===== src/rtl/capture_sub.sv =====
// Input-capture channel: synchronises an external event pin, detects the
// selected edge(s) and pushes the live counter value into a small FWFT FIFO.
// Sticky capture/overflow flags feed the interrupt logic.
module capture_sub #(
    parameter int unsigned WIDTH       = 32,
    parameter int unsigned DEPTH       = 4,
    parameter int unsigned SYNC_STAGES = 2
) (
    input  logic                     clk_in,
    input  logic                     reset,
    input  logic                     enable,
    input  logic [1:0]               edge_sel,
    input  logic                     cap_in,
    input  logic [WIDTH-1:0]         counter,
    input  logic                     pop,
    input  logic                     clear,
    output logic [WIDTH-1:0]         cap_value,
    output logic                     cap_valid,
    output logic [$clog2(DEPTH):0]   count,
    output logic                     capture,
    output logic                     overflow
);

    localparam int unsigned AW      = $clog2(DEPTH);
    localparam int unsigned CW      = AW + 1;
    localparam int unsigned ARM_MAX = SYNC_STAGES + 1;
    localparam int unsigned ARMW    = $clog2(ARM_MAX + 1);

    logic [SYNC_STAGES-1:0] sync_q, sync_d;
    logic                   prev_q;
    logic [ARMW-1:0]        arm_q, arm_d;
    logic [AW-1:0]          wr_ptr_q, wr_ptr_d;
    logic [AW-1:0]          rd_ptr_q, rd_ptr_d;
    logic [CW-1:0]          count_q, count_d;
    logic                   capture_q, capture_d;
    logic                   overflow_q, overflow_d;
    logic [WIDTH-1:0]       mem_q [DEPTH];

    logic synced;
    logic armed;
    logic rise;
    logic fall;
    logic ev;
    logic not_empty;
    logic pop_eff;
    logic push;
    logic drop;

    // Edge detection on the synchronised pin, gated by arming and enable
    always_comb begin
        sync_d    = {sync_q[SYNC_STAGES-2:0], cap_in};
        synced    = sync_q[SYNC_STAGES-1];
        armed     = (arm_q == ARMW'(ARM_MAX));
        arm_d     = armed ? arm_q : arm_q + ARMW'(1);
        rise      = synced & ~prev_q;
        fall      = ~synced & prev_q;
        ev        = armed & enable & ((edge_sel[0] & rise) | (edge_sel[1] & fall));
    end

    // FIFO bookkeeping and sticky flag next-state; a set wins over clear
    always_comb begin
        not_empty  = (count_q != CW'(0));
        pop_eff    = pop & not_empty;
        push       = ev & ((count_q < CW'(DEPTH)) | pop_eff);
        drop       = ev & ~push;
        wr_ptr_d   = push ? wr_ptr_q + AW'(1) : wr_ptr_q;
        rd_ptr_d   = pop_eff ? rd_ptr_q + AW'(1) : rd_ptr_q;
        count_d    = count_q + CW'(push) - CW'(pop_eff);
        capture_d  = push | (capture_q & ~clear);
        overflow_d = drop | (overflow_q & ~clear);
    end

    // Control state; reset discards FIFO contents by zeroing pointers/count
    always_ff @(posedge clk_in or negedge reset) begin
        if (!reset) begin
            sync_q     <= '0;
            prev_q     <= 1'b0;
            arm_q      <= '0;
            wr_ptr_q   <= '0;
            rd_ptr_q   <= '0;
            count_q    <= '0;
            capture_q  <= 1'b0;
            overflow_q <= 1'b0;
        end else begin
            sync_q     <= sync_d;
            prev_q     <= synced;
            arm_q      <= arm_d;
            wr_ptr_q   <= wr_ptr_d;
            rd_ptr_q   <= rd_ptr_d;
            count_q    <= count_d;
            capture_q  <= capture_d;
            overflow_q <= overflow_d;
        end
    end

    // FIFO storage; contents are only meaningful behind the pointers
    always_ff @(posedge clk_in) begin
        if (push) begin
            mem_q[wr_ptr_q] <= counter;
        end
    end

    assign cap_valid = not_empty;
    assign cap_value = not_empty ? mem_q[rd_ptr_q] : '0;
    assign count     = count_q;
    assign capture   = capture_q;
    assign overflow  = overflow_q;

endmodule


===== config.mk =====
export PLATFORM = asap7
export DESIGN_NAME = capture_sub
export DESIGN_NICKNAME = d
export VERILOG_FILES = /design/src/rtl/capture_sub.sv
export SDC_FILE = /design/constraint.sdc
export NUM_CORES = 1
export LEC_CHECK = 0
export ABC_AREA = 1
export BUFFER_PORTS_ARGS = -buffer_cell BUFx2_ASAP7_75t_R
export CORE_ASPECT_RATIO = 1.25
export CORE_MARGIN = 1.2
export CORE_UTILIZATION = 55
export CORNER = TC
export DETAILED_ROUTE_END_ITERATION = 7
export PLACE_DENSITY = 0.87
export RECOVER_POWER = 100
export SYNTH_ARGS = -nofsm -noshare
export SYNTH_HDL_FRONTEND = slang
export SYNTH_SLANG_ARGS = --single-unit

===== constraint.sdc =====
# times in ps, capacitances in fF
create_clock -name clk_in -period 340 [get_ports clk_in]
set_clock_uncertainty 5 [all_clocks]
set_input_delay 51 -clock clk_in [delete_from_list [all_inputs] [get_ports clk_in]]
set_output_delay 51 -clock clk_in [all_outputs]
set_load 2 [all_outputs]

Yosys cells after proc, flatten, opt, wreduce, memory -nomap -nowiden:

Memories as Yosys holds them, arrays and structs flattened.
Cells that the tools add are included.

* bitwise logic cells: 19
* divide/modulo/power cells: 0
* equal/unequal tests: 1
* multiplexer cells: 3
* reduce and logical (&&, ||, !) cells: 1
* multiply operators: 0
* $lt $le $gt $ge: 1
* shifts and indexed selects: 0
* add/sub/neg operators: 5

Operators by type and width (number)
* 32-bit two-way mux: 1
* 1-bit AND: 11
* 2-bit by 1-bit adder with 2-bit output, second input constant: 3
* 1-bit NOT: 4
* 1-bit OR: 4
* 3-bit by 1-bit adder with 3-bit output: 1
* 3-bit less-than comparator, second input constant: 1
* 3-bit nonzero test: 1
* 3-bit by 1-bit subtractor with 3-bit output: 1
* 2-bit == test, second input constant: 1
* 1-bit two-way mux: 2

* flip-flop bits (word level): 14
* bits in read-only memories: 0
* bits of input ports: 40
* output and inout bits: 38
* memories: 1
* latch bits: 0
* memory bits (writable): 128
* word-level logic and storage cells: 39

Memory list
* mem_q: words 4, width 32, read ports 1, clocked after Yosys merged registers in 0, write ports 1, line 37 `logic [WIDTH-1:0] mem_q [DEPTH];`

Longest topological paths before layout:

Gate-level depths: netlist of run 1.

* word-level depth: 9
* gate-level depth with buffers: 9
* gate-level depth less buffers: 8

Least setup slack after synthesis of run 1:

Ideal clock, no wire load.

* path kind: reg2reg
* start point: reg arm_q[0]
* end point: reg count_q[2] (netlist: count[2])
* setup time: 8.8 ps
* buffers on the path: 0
* required time: 326.2 ps
* arrival time: 275.3 ps
* clock period less this slack: 289.1 ps
* slack: 50.9 ps
* cell stages (with the launch flop): 9
* cell sequence: DFFASRHQNx1 > NOR2x1 > NAND2x1 > AOI21x1 > NOR2x1 > INVx1 > AO21x1 > FAx1 > MAJx2

* word-level cells in the longest chain between the ends: 6

RTL lines
* start: declaration: line 31 `logic [ARMW-1:0] arm_q, arm_d;`
* start signal: assignment: line 87 `arm_q <= arm_d;`
* 2-bit == test: line 53 `armed = (arm_q == ARMW'(ARM_MAX));`
* 1-bit AND (2 in a row): line 57 `ev = armed & enable & ((edge_sel[0] & rise) | (edge_sel[1] & fall));`
* 1-bit AND: line 64 `push = ev & ((count_q < CW'(DEPTH)) | pop_eff);`
* 3-bit by 1-bit adder with 3-bit output: line 68 `count_d = count_q + CW'(push) - CW'(pop_eff);`
* 3-bit by 1-bit subtractor with 3-bit output: line 68
* via count_d[2]: line 34 `logic [CW-1:0] count_q, count_d;`
* end signal: assignment: line 90 `count_q <= count_d;`
* end: declaration: line 34

The timed path passes the listed nets, and every way through them passes these cells.
A chain may end at the register's enable or synchronous reset.

Worst setup path in the final report of run 1:

* start point: reg rd_ptr_q[1]
* end point: out cap_value[20]

* word-level cells in the longest chain between the ends: 2

RTL lines
* start: declaration: line 33 `logic [AW-1:0] rd_ptr_q, rd_ptr_d;`
* start signal: assignment: line 89 `rd_ptr_q <= rd_ptr_d;`
* memory read 4 x 32 bit
* 32-bit two-way mux: line 104 `assign cap_value = not_empty ? mem_q[rd_ptr_q] : '0;`
* end: declaration: line 17 `output logic [WIDTH-1:0] cap_value,`

No other way between the ends.

==> run summary, run 1 <==
run status: complete, but fails checks
violated checks: negative setup slack
detailed-placement wirelength estimate: 1.38 mm
vias in the first global route: 7497
first-pass iteration count of the detailed router: 4
placer's final routability congestion estimate: 0.557
number of antenna diodes: 0
Cell variety after synth: 23
global-route usage over all layers: 10.3%
fin worst setup slack: -21.5 ps
maxcap violations: 0
chain of cells forming the critical path: INVx3, BUFx6f, BUFx12f, AO21x1, AO21x1, AOI21x1, BUFx3
final instance area: 128 um2
top cell family by delay on the critical path: buffers and inverters
Yosys Warn Count: 1
CTS tree: built
final hold slack: 0.885 ps
DRC violation count after routing: 0
fmax: 2770 MHz
fraction of layout instances using a drive strength above 1: 22.2%
main area contributors after synthesis: DFFHQNx1_ASAP7_75t_R, OAI21x1_ASAP7_75t_R, AO21x1_ASAP7_75t_R
capturing element type of the critical path: primary output
vertical die dimension: 18.0 um
TritonCTS sink count: 142
Relative slew margins: 34.0%
Max IR drop VDD: 0.00661 V
minimum clock period after layout: 361 ps
Lkg Pwr: 103 nW
total die area: 269 um2
setup repair after global routing missed its margin: yes
final WL: 2.24 mm
I/O pins: 78
cell type with the highest aggregate area in the netlist: DFFHQNx1_ASAP7_75t_R
most prevalent standard cell on the critical path: AO21x1_ASAP7_75t_R
commonest cells after routing, fill and taps aside: OAI21x1_ASAP7_75t_R, INVx1_ASAP7_75t_R, AO21x1_ASAP7_75t_R, DFFHQNx1_ASAP7_75t_R, BUFx2_ASAP7_75t_R
Longest Clk Path Bufs: 2
Final period util: 106%
Syn Area/Cell: 0.123 um2
number of design-rule violations left by the first detailed-router iteration: 127
area share of the largest cell type after synthesis: 34.7%
portion of the post-synthesis area used by sequential elements: 39.7%
most common library cell in the layout ignoring fill and taps: OAI21x1_ASAP7_75t_R
Cell Rows: 57
largest incremental delay on the critical path: 71 ps
count of buffers inserted at the top-level ports: 77
critical path data required time: 284 ps
Worst Hold Class: in -> reg
Setup Slack @ Placement: 35.9 ps
CP Launch Type: register
instance count after placement with tap cells included: 1039
critical path's slowest cell: DFFASRHQNx1_ASAP7_75t_R
endpoints failing setup: 32
starting density of the core: 56.2%
number of max-slew violations in the final report: 0
count of final hold-check violations: 0
synthesized flop and latch total: 142
Critical Setup Path Class: reg -> out
overall overflow remaining after global route: 0
post-synthesis instance area: 107 um2
number of H-tree levels: 4
synthesized instance count: 874
Antenna Violating Nets Remaining: 0
DP Area: 114 um2
Post-layout nets: 1069
final core occ: 67.1%
Num CTS Buffers: 17
setup total negative slack: -558 ps
Clock Latency Late Sink: 85 ps
Syn-to-layout area delta: 19.4%
CP max FO: 11
mean routed wirelength per cell: 1.94 um
pin count of the biggest net entering global routing: 66
pwr dens: 25000 mW/mm2
total power consumption of the routed design: 3.21 mW
via/cell ratio: 6.83
Final Instance Count excl. Fillers: 1154
fill count: 868
slew of the pin with the lowest slew margin: 211 ps
Root Driver: BUFx4_ASAP7_75t_R
overall die width: 14.9 um
clock-pin slew of the registers on the worst-case setup and hold paths: 16 ps
global-route wire length before repair: 3.61 mm
count of vias placed by the detailed router: 7880
buffers plus inverters on the worst setup path: 4
signal arrival time at the worst endpoint: 305 ps
core area: 191 um2
-- kinds of logic after synthesis --
kind of cell	after synthesis	synth area share (%)
flops	142	39.7
compound gates	390	38.8
fa+ha+maj	2	0.312
other cells	1	0.0407
xor+xnor	4	0.597
buf+inv	245	12.7
simple gates	90	7.95
-- tightest hold or removal path, cell delays in order --
cell and delay (ps):
BUFx2_ASAP7_75t_R 15, BUFx2_ASAP7_75t_R 19, NOR2x1_ASAP7_75t_R 11, NOR2x1_ASAP7_75t_R 8
-- synthesized netlist by cell type --
| cell | number |
|---|---|
| AO32x1_ASAP7_75t_R | 1 |
| FAx1_ASAP7_75t_R | 1 |
| XOR2x2_ASAP7_75t_R | 4 |
| NAND2x2_ASAP7_75t_R | 4 |
| MAJx2_ASAP7_75t_R | 1 |
| BUFx4f_ASAP7_75t_R | 3 |
| NOR2x1_ASAP7_75t_R | 72 |
| AND2x2_ASAP7_75t_R | 1 |
| DFFASRHQNx1_ASAP7_75t_R | 14 |
| AOI21x1_ASAP7_75t_R | 65 |
| INVx3_ASAP7_75t_R | 1 |
| INVx2_ASAP7_75t_R | 1 |
| AO21x1_ASAP7_75t_R | 131 |
| AND3x1_ASAP7_75t_R | 1 |
| INVx1_ASAP7_75t_R | 177 |
| NAND3x1_ASAP7_75t_R | 6 |
| BUFx6f_ASAP7_75t_R | 11 |
| TIEHIx1_ASAP7_75t_R | 1 |
| NAND2x1_ASAP7_75t_R | 4 |
| OAI21x1_ASAP7_75t_R | 193 |
| OR2x2_ASAP7_75t_R | 2 |
| DFFHQNx1_ASAP7_75t_R | 128 |
| BUFx2_ASAP7_75t_R | 52 |
-- state kept, by name, summed over array words and instances (netlist names) --
name and flops:
mem_q 128, count 3, arm_q 2, rd_ptr_q 2, sync_q 2, wr_ptr_q 2
capture 1, overflow 1, prev_q 1
-- area by class of cell --
class | instances | area (um2) | share of cell area [%]
Multi-Input combinational cell | 486 | 51.1 | 39.8
Sequential cell | 142 | 42.6 | 33.2
Timing Repair Buffer | 188 | 16.6 | 12.9
Inverter | 179 | 7.89 | 6.15
Clock buffer | 27 | 5.93 | 4.62
Tap cell | 114 | 3.32 | 2.59
Tie cell | 14 | 0.612 | 0.477
Clock inverter | 4 | 0.292 | 0.227
-- where the power goes --
| part | internal, mW | switching (mW) |
|---|---|---|
| Clock | 0.369 | 0.197 |
| Combinational | 0.712 | 0.904 |
| Sequential | 0.898 | 0.129 |
| Total | 1.98 | 1.23 |
-- final timing paths --
check | depth (start not counted) | end | slack (ps) | from
min in group asynchronous | 4 | count[1]$_DFF_PN0_ | 10 | reset
setup reg to reg | 7 | mem_q[3][13]$_DFFE_PP_ | 11 | count[2]$_DFF_PN0_
max in group asynchronous | 4 | wr_ptr_q[0]$_DFFE_PN0P_ | 294 | reset
setup / recovery | 7 | cap_value[20] | -21 | rd_ptr_q[1]$_DFFE_PN0P_
hold reg to reg | 1 | sync_q[1]$_DFF_PN0_ | 42 | sync_q[0]$_DFF_PN0_
hold / removal | 4 | mem_q[1][3]$_DFFE_PP_ | 0.9 | counter[3]
-- metal layers --
layer / global-route usage (%) / wire length (um) / vias up
M7: 0 / 0 / -
M6: 0 / 0 / 0
M5: 3.09 / 83 / 0
M4: 2.59 / 260 / 90
M3: 22.9 / 1190 / 513
M2: 21.4 / 713 / 4199
M1: - / - / 3078
-- what timing repair did --
action                                 4_1_cts  5_1_grt
setup endpoints to repair                   33       33
endpoints found under the hold margin      145       19
cloned                                       6        1
setup buffers                                9        0
pin swaps                                    5        4
gates resized for setup                     57        3
hold buffers                                49       19
Power figures use the tool's default switching activity.
==> run 2: changes to the inputs <==
--- a/config.mk
+++ b/config.mk
@@ -11,7 +11,9 @@
 export CORE_MARGIN = 1.2
 export CORE_UTILIZATION = 55
 export CORNER = TC
+export CTS_BUF_LIST = BUFx16f_ASAP7_75t_R
 export DETAILED_ROUTE_END_ITERATION = 7
+export GPL_TIMING_DRIVEN = 0
 export PLACE_DENSITY = 0.87
 export RECOVER_POWER = 100
 export SYNTH_ARGS = -nofsm -noshare
==> run summary, run 2 (synthesis results as in run 1) <==
run status: finished, final reports clean
Final Instance Count excl. Fillers: 1111
Gate power share: 48.7%
Switch Pwr: 1.22 mW
via/cell ratio: 6.70
Clock Latency Late Sink: 59 ps
Worst Hold Class: in -> reg
total die area: 269 um2
global-route usage over all layers: 10.0%
Cell Rows: 57
instance count after placement with tap cells included: 1078
number of design-rule violations left by the first detailed-router iteration: 121
part of the total power dissipated in the clock network: 18.6%
vias in the first global route: 7281
critical path data required time: 284 ps
fin worst setup slack: 6.96 ps
total area of sequential cells: 42.6 um2
Setup Slack @ Placement: 26.4 ps
Relative slew margins: 73.7%
first-pass iteration count of the detailed router: 4
DRC violation count after routing: 0
count of vias placed by the detailed router: 7445
clock-pin slew of the registers on the worst-case setup and hold paths: 11 ps
fraction of layout instances using a drive strength above 1: 18.7%
Num CTS Buffers: 17
placer's final routability congestion estimate: 0.548
signal arrival time at the worst endpoint: 277 ps
CP Launch Type: register
slew of the pin with the lowest slew margin: 84.0 ps
overall die width: 14.9 um
I/O pins: 78
number of antenna diodes: 0
overall overflow remaining after global route: 0
final hold slack: 5.65 ps
number of H-tree levels: 4
capturing element type of the critical path: primary output
detailed-placement wirelength estimate: 1.53 mm
Final period util: 98.0%
count of final hold-check violations: 0
Longest Clk Path Bufs: 2
final WL: 2.14 mm
Antenna Violating Nets Remaining: 0
fill count: 1002
mean routed wirelength per cell: 1.93 um
most common library cell in the layout ignoring fill and taps: OAI21x1_ASAP7_75t_R
max FFs per register: 128
commonest cells after routing, fill and taps aside: OAI21x1_ASAP7_75t_R, INVx1_ASAP7_75t_R, AO21x1_ASAP7_75t_R, DFFHQNx1_ASAP7_75t_R, BUFx2_ASAP7_75t_R
starting density of the core: 56.2%
Root Driver: BUFx16f_ASAP7_75t_R
TritonCTS sink count: 142
Cell Int Power: 1.90 mW
global-route wire length before repair: 3.47 mm
endpoints failing setup: 0
maxcap violations: 0
sequential share of power: 32.6%
CTS tree: built
total power consumption of the routed design: 3.13 mW
vertical die dimension: 18.0 um
Post-layout nets: 1027
fmax: 3000 MHz
switching power share of the total: 39.2%
number of max-slew violations in the final report: 0
CP max FO: 10
pwr dens: 25300 mW/mm2
total area of multi-input combinational cells: 51.0 um2
count of buffers inserted at the top-level ports: 77
Lkg Pwr: 98.5 nW
minimum clock period after layout: 333 ps
Top reg by flops: mem_q
core area: 191 um2
Syn-to-layout area delta: 15.3%
Max IR drop VDD: 0.00799 V
pin count of the biggest net entering global routing: 17
Critical Setup Path Class: reg -> out
-- run 2: cell count changes in the layout (fill, tap and decap cells not counted), moves of 3 or more --
cell | before | now
BUFx10_ASAP7_75t_R | 23 | 0
BUFx12f_ASAP7_75t_R | 4 | 0
BUFx16f_ASAP7_75t_R | 1 | 18
BUFx2_ASAP7_75t_R | 122 | 119
BUFx24_ASAP7_75t_R | 3 | 0
BUFx3_ASAP7_75t_R | 42 | 6
BUFx4_ASAP7_75t_R | 3 | 0
BUFx4f_ASAP7_75t_R | 7 | 11
INVx2_ASAP7_75t_R | 0 | 10
INVx3_ASAP7_75t_R | 6 | 3
-- run 2: final timing paths --
kind | startpoint | endpoint | slack [ps] | cells past startpoint
setup / recovery | rd_ptr_q[0]$_DFFE_PN0P_ | cap_value[1] | 7 | 7
min in group asynchronous | reset | count[2]$_DFF_PN0_ | 7 | 2
hold / removal | cap_in | sync_q[0]$_DFF_PN0_ | 6 | 2
max in group asynchronous | reset | rd_ptr_q[1]$_DFFE_PN0P_ | 302 | 2
hold reg to reg | sync_q[0]$_DFF_PN0_ | sync_q[1]$_DFF_PN0_ | 42 | 1
setup reg to reg | arm_q[0]$_DFFE_PN0N_ | mem_q[0][26]$_DFFE_PP_ | 15 | 9
-- run 2: area by class of cell --
cell class | instances | share of cell area (%)
Buffer | 66 | 4.93
Clock buffer | 18 | 4.66
Clock inverter | 12 | 0.565
Inverter | 179 | 6.37
Multi-Input combinational cell | 486 | 41.2
Sequential cell | 142 | 34.4
Tap cell | 114 | 2.68
Tie cell | 14 | 0.494
Timing Repair Buffer | 80 | 4.71
-- run 2: stage by stage --
| step | utilization, % | TNS [ps] | area, um2 |
|---|---|---|---|
| after floorplan | - | 0 | 108 |
| after global placement | 61.2 | 0 | 117 |
| after detailed placement | 61.2 | 0 | 117 |
| after CTS | 65.0 | 0 | 124 |
| after global routing | 64.8 | -0.269 | 124 |
| final | 64.8 | 0 | 124 |
-- run 2: timing repair --
item                                    4_1_cts  5_1_grt
hold buffers                                  2        0
endpoints found under the setup margin       31       17
hold endpoints to repair                     15        0
resized for setup                            24        3
setup buffers                                 1        0
gates cloned                                  0        0
-- run 2: power groups by stage --
stage | combinational (mW) | clock, mW | sequential [mW]
3_5_place_dp | 1.50 | 0 | 1.03
2_1_floorplan | 1.23 | 0 | 1.02
4_1_cts | 1.53 | 0.586 | 1.02
3_3_place_gp | 1.49 | 0 | 1.03
5_1_grt | 1.61 | 0.603 | 1.03
6_report | 1.52 | 0.583 | 1.02
-- run 2: critical path, stage by stage, from the launching register on --
cell                     delay [ps]
DFFASRHQNx1_ASAP7_75t_R          57
BUFx6f_ASAP7_75t_R               24
INVx2_ASAP7_75t_R                15
BUFx4f_ASAP7_75t_R               27
AO21x1_ASAP7_75t_R               25
AO21x1_ASAP7_75t_R               24
AOI21x1_ASAP7_75t_R              15
BUFx2_ASAP7_75t_R                25
-- run 2: routing by layer --
layer	global-route usage (%)	wire length (um)	part of all wire (%)
M2	21.1	729	34
M3	22.1	1120	52
M4	2.35	209	9.8
M5	3.04	79	3.7
M6	0	0	0
M7	0	0	0
==> run 3: changes to the inputs <==
--- a/config.mk
+++ b/config.mk
@@ -9,12 +9,12 @@
 export BUFFER_PORTS_ARGS = -buffer_cell BUFx2_ASAP7_75t_R
 export CORE_ASPECT_RATIO = 1.25
 export CORE_MARGIN = 1.2
-export CORE_UTILIZATION = 55
+export CORE_UTILIZATION = 65
 export CORNER = TC
 export CTS_BUF_LIST = BUFx16f_ASAP7_75t_R
 export DETAILED_ROUTE_END_ITERATION = 7
 export GPL_TIMING_DRIVEN = 0
-export PLACE_DENSITY = 0.87
+export PLACE_DENSITY = 0.95
 export RECOVER_POWER = 100
 export SYNTH_ARGS = -nofsm -noshare
 export SYNTH_HDL_FRONTEND = slang
==> constraint.sdc (replaced) <==
# times in ps, capacitances in fF
create_clock -name clk_in -period 430 [get_ports clk_in]
set_clock_uncertainty 5 [all_clocks]
set_input_delay 64.5 -clock clk_in [delete_from_list [all_inputs] [get_ports clk_in]]
set_output_delay 64.5 -clock clk_in [all_outputs]
set_load 2 [all_outputs]
==> run summary, run 3 (synthesis results as in run 1) <==
wire length on M3: 1.15 mm
Syn-to-layout area delta: 14.0%
critical path data required time: 361 ps
total die area: 233 um2
slew of the pin with the lowest slew margin: 81.5 ps
signal arrival time at the worst endpoint: 306 ps
capturing element type of the critical path: primary output
global-route usage over all layers: 11.7%
count of buffers inserted at the top-level ports: 77
core area: 161 um2
maxcap violations: 0
Critical Setup Path Class: reg -> out
setup repair after global routing missed its margin: no
Cell Rows: 52
Longest Clk Path Bufs: 2
total power consumption of the routed design: 2.48 mW
count of final hold-check violations: 0
fmax: 2670 MHz
Num CTS Buffers: 17
count of vias placed by the detailed router: 7665
minimum clock period after layout: 375 ps
CP Launch Type: register
pwr dens: 20300 mW/mm2
run status: finished, final reports clean
clock-pin slew of the registers on the worst-case setup and hold paths: 12 ps
Root Driver: BUFx16f_ASAP7_75t_R
vias in the first global route: 7360
overall die width: 13.9 um
CTS tree: built
most common library cell in the layout ignoring fill and taps: OAI21x1_ASAP7_75t_R
Max IR drop VDD: 0.00612 V
global-route wire length before repair: 3.49 mm
max FFs per register: 128
placer's final routability congestion estimate: 0.553
commonest cells after routing, fill and taps aside: OAI21x1_ASAP7_75t_R, INVx1_ASAP7_75t_R, BUFx2_ASAP7_75t_R, AO21x1_ASAP7_75t_R, DFFHQNx1_ASAP7_75t_R
Post-layout nets: 1025
Top reg by flops: mem_q
setup total negative slack: 0 ps
first-pass iteration count of the detailed router: 4
setup slack of the worst register-to-register path: 79 ps
fill count: 724
starting density of the core: 66.9%
detailed-placement wirelength estimate: 1.53 mm
fraction of layout instances using a drive strength above 1: 18.6%
Lkg Pwr: 95.4 nW
mean routed wirelength per cell: 1.98 um
wire length on M2: 715 um
number of H-tree levels: 4
number of max-slew violations in the final report: 0
Post-CTS Setup Repair Bufs: 0
number of design-rule violations left by the first detailed-router iteration: 86
Clock Latency Late Sink: 61 ps
final WL: 2.18 mm
final hold slack: 2.66 ps
final core occ: 76.3%
sum of M4 wire segment lengths after detailed routing: 251 um
via/cell ratio: 6.96
endpoints failing setup: 0
CTS resizes: 0
number of antenna diodes: 0
Relative slew margins: 74.5%
vertical die dimension: 16.8 um
TritonCTS sink count: 142
I/O pins: 78
pin count of the biggest net entering global routing: 17
Antenna Violating Nets Remaining: 0
overall overflow remaining after global route: 0
Worst Hold Class: in -> async
Final period util: 87.2%
CP max FO: 10
DRC violation count after routing: 0
-- run 3: cell types whose count changed in the layout (fill, tap and decap cells not counted) --
| cell | before | now |
|---|---|---|
| BUFx16f_ASAP7_75t_R | 18 | 19 |
| BUFx2_ASAP7_75t_R | 119 | 144 |
| BUFx3_ASAP7_75t_R | 6 | 0 |
| BUFx4f_ASAP7_75t_R | 11 | 0 |
| BUFx6f_ASAP7_75t_R | 10 | 0 |
| INVx1_ASAP7_75t_R | 178 | 179 |
| INVx2_ASAP7_75t_R | 10 | 8 |
| INVx3_ASAP7_75t_R | 3 | 4 |
| INVx5_ASAP7_75t_R | 0 | 1 |
-- run 3: repair_timing --
item	in CTS	in global routing
endpoints found under the setup margin	0	0
hold endpoints to repair	1	0
hold buffers	1	0
-- run 3: power breakdown --
part           total (mW)  internal (mW)  switching, mW
Sequential          0.808          0.713         0.0949
Combinational        1.19          0.481          0.709
Clock               0.486          0.309          0.177
-- run 3: area by class of cell --
type	instances	area, um2	share of cell area [%]
Clock buffer	19	6.09	4.97
Clock inverter	13	0.831	0.678
Timing Repair Buffer	78	5.69	4.64
Tie cell	14	0.612	0.500
Buffer	66	4.81	3.93
Inverter	179	7.86	6.41
Sequential cell	142	42.6	34.8
Multi-Input combinational cell	486	51.0	41.6
Tap cell	104	3.03	2.47
-- run 3: routing by layer --
metal / part of all wire (%) / vias to the layer above / track usage [%]
M6: 0 / 0 / 0
M2: 33 / 4081 / 24.8
M4: 12 / 74 / 3.27
M7: 0 / - / 0
M3: 53 / 519 / 25.4
M5: 3.1 / 0 / 3.21
M1: - / 2991 / -
-- run 3: through the flow --
step	cells	cell area (um2)	worst slack, ps
2_1_floorplan	887	108	141
3_3_place_gp	1068	117	123
3_5_place_dp	1068	117	119
4_1_cts	1101	124	56.0
5_1_grt	1101	123	46.3
6_report	1101	123	54.9
-- run 3: final timing paths --
path,start,end,cells past startpoint
max in group asynchronous,reset,wr_ptr_q[1]$_DFFE_PN0P_,1
hold / removal,reset,sync_q[0]$_DFF_PN0_,1
setup / recovery,rd_ptr_q[1]$_DFFE_PN0P_,cap_value[15],7
setup reg to reg,arm_q[0]$_DFFE_PN0N_,mem_q[0][6]$_DFFE_PP_,9
min in group clk_in,cap_in,sync_q[0]$_DFF_PN0_,2
hold reg to reg,sync_q[0]$_DFF_PN0_,sync_q[1]$_DFF_PN0_,1
-- run 3: critical path: stages (launching register included) --
cell and delay, ps:
DFFASRHQNx1_ASAP7_75t_R 57, INVx1_ASAP7_75t_R 15, BUFx2_ASAP7_75t_R 35, BUFx2_ASAP7_75t_R 42
AO21x1_ASAP7_75t_R 29, AO21x1_ASAP7_75t_R 24, AOI21x1_ASAP7_75t_R 13, BUFx2_ASAP7_75t_R 25
